--- config.mk ---
export PLATFORM = ihp-sg13g2
export DESIGN_NAME = fifo_uart_tx
export DESIGN_NICKNAME = d
export VERILOG_FILES = /design/src/rtl/fifo_uart_tx.sv
export SDC_FILE = /design/constraint.sdc
export NUM_CORES = 1
export LEC_CHECK = 0
export BUFFER_PORTS_ARGS = -buffer_cell sg13g2_buf_2
export CORE_MARGIN = 22
export CORE_UTILIZATION = 30
export DETAILED_ROUTE_END_ITERATION = 8
export GPL_TIMING_DRIVEN = 0
export PLACE_DENSITY = 0.49
export REMOVE_ABC_BUFFERS = 1
export SYNTH_ARGS = -nofsm -noshare
export SYNTH_HDL_FRONTEND = slang
export SYNTH_SLANG_ARGS = --single-unit
--- constraint.sdc ---
create_clock -name i_clk -period 2.65 [get_ports i_clk]
set_input_delay 0.265 -clock i_clk [delete_from_list [all_inputs] [get_ports i_clk]]
set_output_delay 0.265 -clock i_clk [all_outputs]
set_load 0.01 [all_outputs]
--- src/rtl/fifo_uart_tx.sv ---
// fifo_uart_tx: drains a first-word-fall-through FIFO and serialises each
// byte as 8N1, LSB first, on o_uart_tx. Frames run back-to-back while the
// FIFO holds data. Defining UART_TX_PARITY_EN inserts an even-parity bit
// between the last data bit and the stop bit.
//
// FIFO handshake: i_empty=0 means i_data holds a valid head word. o_rd is
// the pop strobe; a high o_rd on a rising edge consumes the head word and
// that same edge loads it into the shift register. o_rd is only raised
// when the head is valid and the transmitter can accept a byte: idle, or
// in the final cycle of a stop bit.
module fifo_uart_tx #(
    parameter int CLOCKS_PER_BAUD = 217,
    parameter int BW              = 8
) (
    input  logic          i_clk,
    input  logic          i_reset_n,
    input  logic          i_empty,
    input  logic [BW-1:0] i_data,
    output logic          o_rd,
    output logic          o_uart_tx,
    output logic          o_busy
);

    localparam int CNT_W = $clog2(CLOCKS_PER_BAUD);
    localparam int IDX_W = (BW > 1) ? $clog2(BW) : 1;
    localparam logic [CNT_W-1:0] CNT_LOAD = CNT_W'(CLOCKS_PER_BAUD - 1);
    localparam logic [IDX_W-1:0] IDX_LAST = IDX_W'(BW - 1);

    typedef enum logic [2:0] {
        ST_IDLE,
        ST_START,
        ST_DATA,
`ifdef UART_TX_PARITY_EN
        ST_PARITY,
`endif
        ST_STOP
    } state_t;

    state_t           state, state_d;
    logic [CNT_W-1:0] baud_cnt, baud_cnt_d;
    logic [IDX_W-1:0] bit_idx, bit_idx_d;
    logic [BW-1:0]    shift_reg, shift_d;
    logic             tx_q, tx_d;
    logic             busy_q;
    logic             bit_end;
`ifdef UART_TX_PARITY_EN
    logic             parity_q, parity_d;
`endif

    assign bit_end   = (baud_cnt == '0);
    assign o_uart_tx = tx_q;
    assign o_busy    = busy_q;

    // Next-state, pop strobe and next line level; bit timing restarts on every pop.
    always_comb begin
        state_d    = state;
        baud_cnt_d = baud_cnt;
        bit_idx_d  = bit_idx;
        shift_d    = shift_reg;
`ifdef UART_TX_PARITY_EN
        parity_d   = parity_q;
`endif
        o_rd       = i_reset_n && !i_empty &&
                     ((state == ST_IDLE) || ((state == ST_STOP) && bit_end));
        tx_d       = 1'b1;

        if (!bit_end && (state != ST_IDLE)) begin
            baud_cnt_d = baud_cnt - CNT_W'(1);
        end

        case (state)
            ST_START: begin
                if (bit_end) begin
                    state_d    = ST_DATA;
                    baud_cnt_d = CNT_LOAD;
                    bit_idx_d  = '0;
                end
            end
            ST_DATA: begin
                if (bit_end) begin
                    shift_d    = shift_reg >> 1;
                    baud_cnt_d = CNT_LOAD;
                    if (bit_idx == IDX_LAST) begin
`ifdef UART_TX_PARITY_EN
                        state_d = ST_PARITY;
`else
                        state_d = ST_STOP;
`endif
                    end else begin
                        bit_idx_d = bit_idx + IDX_W'(1);
                    end
                end
            end
`ifdef UART_TX_PARITY_EN
            ST_PARITY: begin
                if (bit_end) begin
                    state_d    = ST_STOP;
                    baud_cnt_d = CNT_LOAD;
                end
            end
`endif
            ST_STOP: begin
                if (bit_end) begin
                    state_d = ST_IDLE;
                end
            end
            default: ;
        endcase

        // A pop always starts a fresh frame, overriding the idle/stop outcome.
        if (o_rd) begin
            state_d    = ST_START;
            baud_cnt_d = CNT_LOAD;
            shift_d    = i_data;
`ifdef UART_TX_PARITY_EN
            parity_d   = ^i_data;
`endif
        end

        case (state_d)
            ST_START:  tx_d = 1'b0;
            ST_DATA:   tx_d = shift_d[0];
`ifdef UART_TX_PARITY_EN
            ST_PARITY: tx_d = parity_d;
`endif
            default:   tx_d = 1'b1;
        endcase
    end

    // State, datapath and registered line/busy outputs.
    always_ff @(posedge i_clk or negedge i_reset_n) begin
        if (!i_reset_n) begin
            state     <= ST_IDLE;
            baud_cnt  <= '0;
            bit_idx   <= '0;
            shift_reg <= '0;
            tx_q      <= 1'b1;
            busy_q    <= 1'b0;
`ifdef UART_TX_PARITY_EN
            parity_q  <= 1'b0;
`endif
        end else begin
            state     <= state_d;
            baud_cnt  <= baud_cnt_d;
            bit_idx   <= bit_idx_d;
            shift_reg <= shift_d;
            tx_q      <= tx_d;
            busy_q    <= (state_d != ST_IDLE);
`ifdef UART_TX_PARITY_EN
            parity_q  <= parity_d;
`endif
        end
    end

endmodule

==> results of run 1 <==
[power breakdown]
part           total, uW  switching [uW]  internal (uW)
logic                166            81.6           84.7
registers            671            57.2            614
clock network        143            72.5           70.7
[worst max path at each step]
stage	start	endpoint	slack, ns
finish	i_reset_n	o_uart_tx	0.91
global route	i_reset_n	o_uart_tx	0.76
CTS	i_reset_n	o_uart_tx	0.90
detailed placement	i_reset_n	o_uart_tx	0.70
global placement	i_reset_n	o_uart_tx	0.78
floorplan	baud_cnt[5]	o_uart_tx	1.36
[kinds of logic (layout without fill, tap and decap cells)]
kind of cell	Yosys count	after routing	synth area share (%)
buffers and inverters	13	37	4.24
and+or+nand+nor	64	64	27.0
AOI/OAI and AO/OA	28	28	13.2
DFF	23	23	52.6
muxes	1	1	0.848
xor gates and xnor gates	3	3	2.03
[placed cells by master (no fill, tap or decap), types with 5 or more instances in the layout]
master | Yosys | routed
nor3_1 | 6 | 6
nand2b_1 | 5 | 5
inv_1 | 8 | 9
dfrbpq_1 | 23 | 23
buf_4 | 1 | 5
nand3_1 | 7 | 7
o21ai_1 | 13 | 13
buf_2 | 2 | 13
nor2_1 | 7 | 7
nand2_1 | 25 | 25
a22oi_1 | 7 | 7
buf_1 | 1 | 9
a21oi_1 | 5 | 5
[metrics by stage]
stage	hold slack [ns]	cell area, um2
floorplan	0.262	2100
global placement	0.271	2220
detailed placement	0.274	2280
CTS	0.229	2360
global route	0.222	2360
finish	0.238	2360
[per-layer routing]
| metal | up-vias | global-route usage, % | share of wire (%) |
|---|---|---|---|
| Metal3 | 4 | 5.45 | 46 |
| Metal5 | - | 0 | 0 |
| Metal1 | 533 | - | - |
| Metal2 | 444 | 8.42 | 53 |
| Metal4 | 0 | 0 | 0.78 |
[cell type report]
class	instances	share of cell area [%]
clock inverter	1	0.230
multi-input combinational	96	39.1
inverter	9	2.15
sequential	23	47.7
timing repair buffer	22	7.76
clock buffer	5	3.07
[worst max-delay path: stages]
cell	delay, ns
buf_2	0.05
buf_1	0.16
buf_1	0.25
nand2b_1	0.26
o21ai_1	0.14
nand3_1	0.31
a221oi_1	0.26
o21ai_1	0.09
==> key figures, run 1 <==
Yosys
  – Yosys warning total: 1
  – Predominant post-synthesis flop cell: dfrbpq_1
  – Post-Syn Instances: approximately 130
  – Largest cells by area after synthesis: dfrbpq_1, nand2_1, o21ai_1, a22oi_1, nand3_1
  – Post-synthesis register bit count: 23
  – Yosys top cell by area: dfrbpq_1
  – Count of different cell masters after synthesis: 25
  – Syn_area_per_cell: about 16 um2
  – Area of the mapped netlist: approximately 2100 um2
  – Seq/Total Area, Yosys: between 50% and 60%
  – Most instantiated library cell after synthesis: nand2_1
  – Most frequent cells after synthesis: nand2_1, dfrbpq_1, o21ai_1
  – Synth top area share: between 50% and 60%

Global routing
  – Largest net degree at the start of global routing: 9
  – Grt total ovfl: 0
  – Initial antenna violation count: 0
  – First-pass GRT wire length: about 6.0 mm
  – Global Route Usage Sum: roughly 3.4%
  – Vias in the first global route: ~1000

Placement
  – HPWL Detailed: 2.79 mm
  – Routability cong.: slightly below 0.5
  – Placed cells: 150
  – IO Port Bufs: 13
  – Place WS: around 0.70 ns

Power
  – Pwr/cell area: 415 nW/um2
  – Pleak: between 0.2 and 0.3 uW
  – Final Power: around 980 uW
  – Peak VDD IR: between 7 and 8 mV

CTS
  – CTS Buf Count: 5
  – Post-CTS Resized: 0
  – CTS H-tree depth: 2
  – Setup bufs post-CTS: 0
  – Maximum root-to-sink buffer count: 2
  – CTS tree: done
  – Clock Tree Root: buf_4
  – Clk sinks: 23
  – Hold buffers post-CTS: 0
  – Clock latency on the worst-skew pair: roughly 0.19 ns
  – Clk slew on worst S/H paths: ~0.04 ns

STA
  – Clock period minus worst slack: 1.74 ns
  – Slew HR: a little under 90%
  – Fin Setup TNS: 0 ns
  – Final period util: 65.6%
  – RSZ-0062 raised after global routing: no
  – Final Worst Setup Slack: approximately 0.91 ns
  – Final Hold Fails: 0
  – Fmax: between 500 and 600 MHz
  – Clk_skew: 0.00596 ns
  – Worst Tran Pin Value: approximately 0.32 ns
  – Max-fanout violation count: 0
  – Fin. max-slew vios: 0
  – Final setup violation count: 0

Die
  – Initial Utilization: a little under a third
  – Die area: roughly 17000 um2
  – Chip width: roughly 130 um
  – Core Area: approximately 7000 um2
  – Boundary Pins: 14
  – # rows: 22
  – Die Y: between 100 and 150 um
  – Tap Count: 0

Routing
  – Initial DRT Pass Iterations: 4
  – Drt total wl: roughly 3.7 mm
  – Antenna viol nets, final: 0
  – DR iter-0 viols: 42
  – Vias per std cell: 6.29
  – Via count: 981
  – DRC violations left: 0
  – Metal4 WL: just under 30 um
  – Wire length on Metal3: roughly 1.7 mm
  – WL Metal2: about 2.0 mm
  – Routed WL per cell: 23.9 um

Critical path
  – WS Path Type: in -> reg
  – CP Max Fanout: 8
  – R2R setup slack: about 1.2 ns
  – RR Endpoint: o_uart_tx
  – Startpoint Class: input port
  – Reg-to-Reg Start: baud_cnt[0]
  – Crit path required time: 2.71 ns
  – R2R depth: 6
  – Critical path arrival: between 1.5 and 2 ns
  – Endpoint class of the critical path: flop

Cells and area
  – Fin nets: 168
  – Final Instance Count excl. Fillers: around 160
  – Fraction of layout instances using a drive strength above 1: roughly 14%
  – Sequential standard cell area: between 1000 and 1500 um2
  – ANT cells: 0
  – Fillers: 470
  – Final Core Density: around 34%
  – Area of the multi-input gates: just over 900 um2
  – P&R area growth vs syn: 10.3%

Hold path
  – Hold WC Path Type: in -> reg
  – Worst Hold Launch: i_data[7]
  – WHS Path Cells: 3
  – End of the worst hold path: shift_reg[7]

Run status
  – Run status: finished, final reports clean

Job
  – Max-Cap Viols: 0
Note: power is estimated with default switching activity, not from simulation.
==> run 2, diff against run 1 <==
==> constraint.sdc (replaced) <==
create_clock -name i_clk -period 1.8 [get_ports i_clk]
set_input_delay 0.18 -clock i_clk [delete_from_list [all_inputs] [get_ports i_clk]]
set_output_delay 0.18 -clock i_clk [all_outputs]
set_load 0.01 [all_outputs]
==> run 2 against run 1 <==
Power grew 47%. Sequential power grew 47%. Core utilization is the same. Register-to-register slack lost 0.84 ns.
==> key figures, run 2 (same netlist as run 1, synthesis figures left out) <==
Run status
  – Run status: finished, final reports clean

Die
  – Die Y: ~130 um
  – Die area: about 17000 um2
  – Tap Count: 0
  – Core Area: between 6000 and 7000 um2
  – Boundary Pins: 14
  – Chip width: around 130 um
  – # rows: 22
  – Initial Utilization: a little under a third

STA
  – Final setup violation count: 0
  – Fin Setup TNS: 0 ns
  – Clk_skew: a little under 0.006 ns
  – Fmax: roughly 610 MHz
  – Final period util: around nine tenths
  – Clock period minus worst slack: around 1.6 ns
  – Worst Tran Pin Value: approximately 0.31 ns
  – RSZ-0062 raised after global routing: no
  – Fin Hold WS: approximately 0.15 ns
  – Max-fanout violation count: 0
  – Slew HR: roughly 90%
  – Fin. max-slew vios: 0
  – Final Hold Fails: 0

CTS
  – Clock latency on the worst-skew pair: roughly 0.19 ns
  – CTS tree: done
  – Setup bufs post-CTS: 0
  – Clock Tree Root: buf_4
  – Clk sinks: 23
  – Maximum root-to-sink buffer count: 2
  – CTS Buf Count: 5
  – CTS H-tree depth: 2
  – Hold buffers post-CTS: 0
  – Clk slew on worst S/H paths: roughly 0.040 ns
  – Post-CTS Resized: 0

Routing
  – Initial DRT Pass Iterations: 4
  – Drt total wl: around 3.7 mm
  – Antenna viol nets, final: 0
  – DRC violations left: 0
  – DR iter-0 viols: 37
  – Routed WL per cell: between 20 and 25 um
  – Via count: roughly 980
  – Vias per std cell: between 6 and 7

Job
  – Max-Cap Viols: 0

Global routing
  – Initial antenna violation count: 0
  – Grt total ovfl: 0
  – Largest net degree at the start of global routing: 9
  – First-pass GRT wire length: around 6.0 mm
  – Global Route Usage Sum: under 10%
  – Vias in the first global route: 1039

Cells and area
  – Final instance area: around 2400 um2
  – Fraction of layout instances using a drive strength above 1: between 10 and 15%
  – Final Instance Count excl. Fillers: roughly 160
  – ANT cells: 0
  – Most common library cell in the layout ignoring fill and taps: nand2_1
  – Fin nets: between 150 and 200
  – P&R area growth vs syn: 10.3%
  – Commonest cells after routing, fill and taps aside: nand2_1, dfrbpq_1, o21ai_1, buf_2

Critical path
  – CP Max Fanout: 8
  – Endpoint class of the critical path: flop
  – R2R depth: 6
  – Critical path arrival: approximately 1.7 ns
  – WS Path Type: in -> reg
  – RR Endpoint: o_uart_tx
  – Worst Setup SP: i_reset_n
  – Reg-to-Reg Start: baud_cnt[0]
  – Crit path required time: around 1.9 ns
  – R2R setup slack: between 0.3 and 0.4 ns
  – Startpoint Class: input port

Placement
  – Routability cong.: approximately 0.5
  – Post-placement cell area: between 2000 and 2500 um2
  – IO Port Bufs: 13
  – Placed cells: 150
  – HPWL Detailed: ~2.8 mm

Power
  – Peak VDD IR: 10.9 mV
  – Pleak: around 0.29 uW
  – Pwr/cell area: between 600 and 700 nW/um2

Hold path
  – WHS Path Cells: 3
  – Worst Hold Launch: i_data[7]
  – End of the worst hold path: shift_reg[7]
  – Hold WC Path Type: in -> reg
-- run 2: report_power, final --
group | switching [uW] | internal (uW)
clock | 107 | 104
combinational | 120 | 125
sequential | 83.4 | 904
total | 310 | 1130
-- run 2: through the flow --
step | utilization, % | total power (uW) | setup WS [ns]
2_1_floorplan | - | 1160 | 0.507
3_3_place_gp | 31.8 | 1220 | 0.0174
3_5_place_dp | 32.7 | 1240 | -0.0670
4_1_cts | 33.8 | 1450 | 0.132
5_1_grt | 33.8 | 1520 | 0.00162
6_report | 33.8 | 1440 | 0.160
-- run 2: critical path: stages --
cell	delay, ns
buf_2	0.05
buf_1	0.16
buf_1	0.26
nand2b_1	0.26
o21ai_1	0.14
nand3_1	0.30
a221oi_1	0.26
o21ai_1	0.09
-- run 2: final cells by class --
cell class / instances / area [um2]
Fill cell: 470 / 4620
Sequential cell: 23 / 1130
Multi-Input combinational cell: 96 / 924
Timing Repair Buffer: 22 / 183
Clock buffer: 5 / 72.6
Inverter: 9 / 50.8
Clock inverter: 1 / 5.44
-- run 2: layer usage --
layer | track usage, % | vias up | wire [um]
Metal1 | - | 533 | -
Metal2 | 8.42 | 446 | 1970
Metal3 | 5.45 | 4 | 1720
Metal4 | 0 | 0 | 29
Metal5 | 0 | - | 0
-- run 2: worst max-delay path by stage --
stage / to / slack [ns] / cells past startpoint
2_1_floorplan: o_uart_tx / 0.51 / 5
3_3_place_gp: o_uart_tx / 0.02 / 5
3_5_place_dp: o_uart_tx / -0.07 / 8
4_1_cts: o_uart_tx / 0.13 / 8
5_1_grt: o_uart_tx / 0.002 / 8
6_report: o_uart_tx / 0.16 / 8
==> run 3, diff against run 2 <==
--- a/config.mk
+++ b/config.mk
@@ -10,7 +10,7 @@
 export CORE_UTILIZATION = 30
 export DETAILED_ROUTE_END_ITERATION = 8
 export GPL_TIMING_DRIVEN = 0
-export PLACE_DENSITY = 0.49
+export PLACE_DENSITY_LB_ADDON = 0.25
 export REMOVE_ABC_BUFFERS = 1
 export SYNTH_ARGS = -nofsm -noshare
 export SYNTH_HDL_FRONTEND = slang
==> run 3 against run 2 <==
First-iteration DRC count shrank 2.7%. Hold slack gained 0.0061 ns. Flip-flop and latch count is the same. Critical path type unchanged. Core utilization is the same.
==> key figures, run 3 (same netlist as run 1, synthesis figures left out) <==
Critical path
  – WS Path Type: in -> reg
  – CP top delay family: simple AND/OR/NAND/NOR gates
  – Critical path arrival: between 1.5 and 2 ns
  – Crit path required time: between 1.5 and 2 ns
  – Crit path buf inv count: 3
  – Worst Setup SP: i_reset_n
  – CP max stage delay: 0.29 ns
  – Slowest CP cell: nand3_1
  – Critical-path cell list: buf_2, buf_1, buf_1, nand2b_1, o21ai_1, nand3_1, a221oi_1, o21ai_1
  – Startpoint Class: input port
  – CP Max Fanout: 8
  – Endpoint class of the critical path: flop
  – Reg-to-Reg Start: baud_cnt[0]

Power
  – Part of the power in the clock network: ~15%
  – Peak VDD IR: ~5.5 mV
  – Switching Share: between 20% and 30%
  – Pleak: ~0.3 uW
  – Int Power: roughly 1100 uW
  – Register share of total power: around 70%
  – Switch Pwr: around 320 uW
  – Comb pwr share: 17.0%
  – Final Power: 1450 uW
  – Pwr/cell area: ~610 nW/um2

STA
  – RSZ-0062 raised after global routing: no
  – Fin. max-slew vios: 0
  – Clock period minus worst slack: ~1.6 ns
  – Final Worst Setup Slack: 0.226 ns
  – Final setup violation count: 0
  – Final period util: just under 90%
  – Fmax: ~640 MHz
  – Slew HR: ~88%
  – Worst Tran Pin Value: between 0.2 and 0.3 ns
  – Max-fanout violation count: 0
  – Final Hold Fails: 0
  – Fin Setup TNS: 0 ns
  – Clk_skew: approximately 0.0023 ns

Global routing
  – Vias in the first global route: ~1100
  – Grt total ovfl: 0
  – GR Util Metal3: 5.51%
  – Largest net degree at the start of global routing: 9
  – Global Route Usage Sum: 3.41%
  – Initial antenna violation count: 0
  – GR Util Metal4: 0%
  – First-pass GRT wire length: approximately 6 mm
  – Grt peak-use layer: Metal2
  – Metal2 GRT Util: under 10%

Routing
  – Initial DRT Pass Iterations: 4
  – Routed WL per cell: ~24 um
  – Via count: between 1000 and 1500
  – Vias per std cell: approximately 6.5
  – Antenna viol nets, final: 0
  – DR iter-0 viols: 36
  – DRC violations left: 0
  – Drt total wl: approximately 3.8 mm

CTS
  – Clock latency on the worst-skew pair: between 0.15 and 0.2 ns
  – Post-CTS Resized: 0
  – Hold buffers post-CTS: 0
  – Setup bufs post-CTS: 0
  – Clk sinks: 23
  – Clock Tree Root: buf_4
  – Clk slew on worst S/H paths: around 0.040 ns
  – CTS tree: done
  – CTS Buf Count: 5
  – CTS H-tree depth: 2
  – Maximum root-to-sink buffer count: 2

Cells and area
  – Final Core Density: 33.8%
  – Area of the multi-input gates: 924 um2
  – Most common library cell in the layout ignoring fill and taps: nand2_1
  – Fillers: around 470
  – ANT cells: 0
  – Sequential standard cell area: ~1100 um2
  – P&R area growth vs syn: 10.3%
  – Commonest cells after routing, fill and taps aside: nand2_1, dfrbpq_1, o21ai_1, buf_2
  – Fraction of layout instances using a drive strength above 1: roughly 14%
  – Fin nets: 168
  – Final instance area: approximately 2400 um2

Die
  – Die Y: ~130 um
  – Initial Utilization: 30.6%
  – Chip width: about 130 um
  – Core Area: around 7000 um2
  – # rows: 22
  – Tap Count: 0
  – Die area: between 15000 and 20000 um2
  – Boundary Pins: 14

Placement
  – Place WS: 0.0294 ns
  – HPWL Detailed: approximately 2.9 mm
  – IO Port Bufs: 13
  – Post-placement cell area: around 2300 um2
  – Routability cong.: 0.502

Job
  – Max-Cap Viols: 0

Hold path
  – Worst Hold Launch: i_data[7]
  – Hold WC Path Type: in -> reg

Run status
  – Run status: finished, final reports clean
==> run 3: cell counts in the layout (fill, tap and decap cells not counted) <==
Identical to the previous run, type by type.
==> run 3: worst paths after layout <==
kind                                     end  cells past startpoint  slack [ns]
worst max-delay path               o_uart_tx                      8        0.23
worst min-delay path            shift_reg[7]                      3        0.16
worst max register to register     o_uart_tx                      6        0.38
worst min register to register  shift_reg[2]                      2        0.29
max in group asynchronous        baud_cnt[2]                      4        0.97
min in group asynchronous       shift_reg[0]                      2        0.28
==> run 3: final cells by class <==
type | instances | area share (%)
flip-flops and latches | 23 | 47.7
multi-input cells | 96 | 39.1
repair buffers | 22 | 7.76
clock buffers | 5 | 3.07
inverters | 9 | 2.15
clock inverters | 1 | 0.230
==> run 3: power groups by stage <==
stage | Sequential (uW) | Clock [uW] | Combinational [uW]
2_1_floorplan | 986 | 0 | 172
3_3_place_gp | 1010 | 0 | 213
3_5_place_dp | 995 | 0 | 246
4_1_cts | 987 | 223 | 247
5_1_grt | 1000 | 240 | 278
6_report | 987 | 214 | 246
==> run 3: metrics by stage <==
step                      std cells  hold WS (ns)
final                           156         0.158
after global routing            156         0.150
after CTS                       156         0.151
after detailed placement        150         0.272
after global placement          141         0.271
after floorplan                 128         0.262
==> run 3: worst reg2reg max path, stage by stage (launching register included) <==
cell      delay, ns
dfrbpq_1       0.18
buf_1          0.14
or4_1          0.23
o21ai_1        0.11
nand3_1        0.28
a221oi_1       0.25
o21ai_1        0.10
==> run 3: layer usage <==
| layer | vias to the layer above | part of all wire, % | wire length [um] |
|---|---|---|---|
| Metal4 | 0 | 3.5 | 135 |
| Metal3 | 16 | 45 | 1730 |
| Metal1 | 531 | - | - |
| Metal5 | - | 0 | 0 |
| Metal2 | 464 | 51 | 1940 |
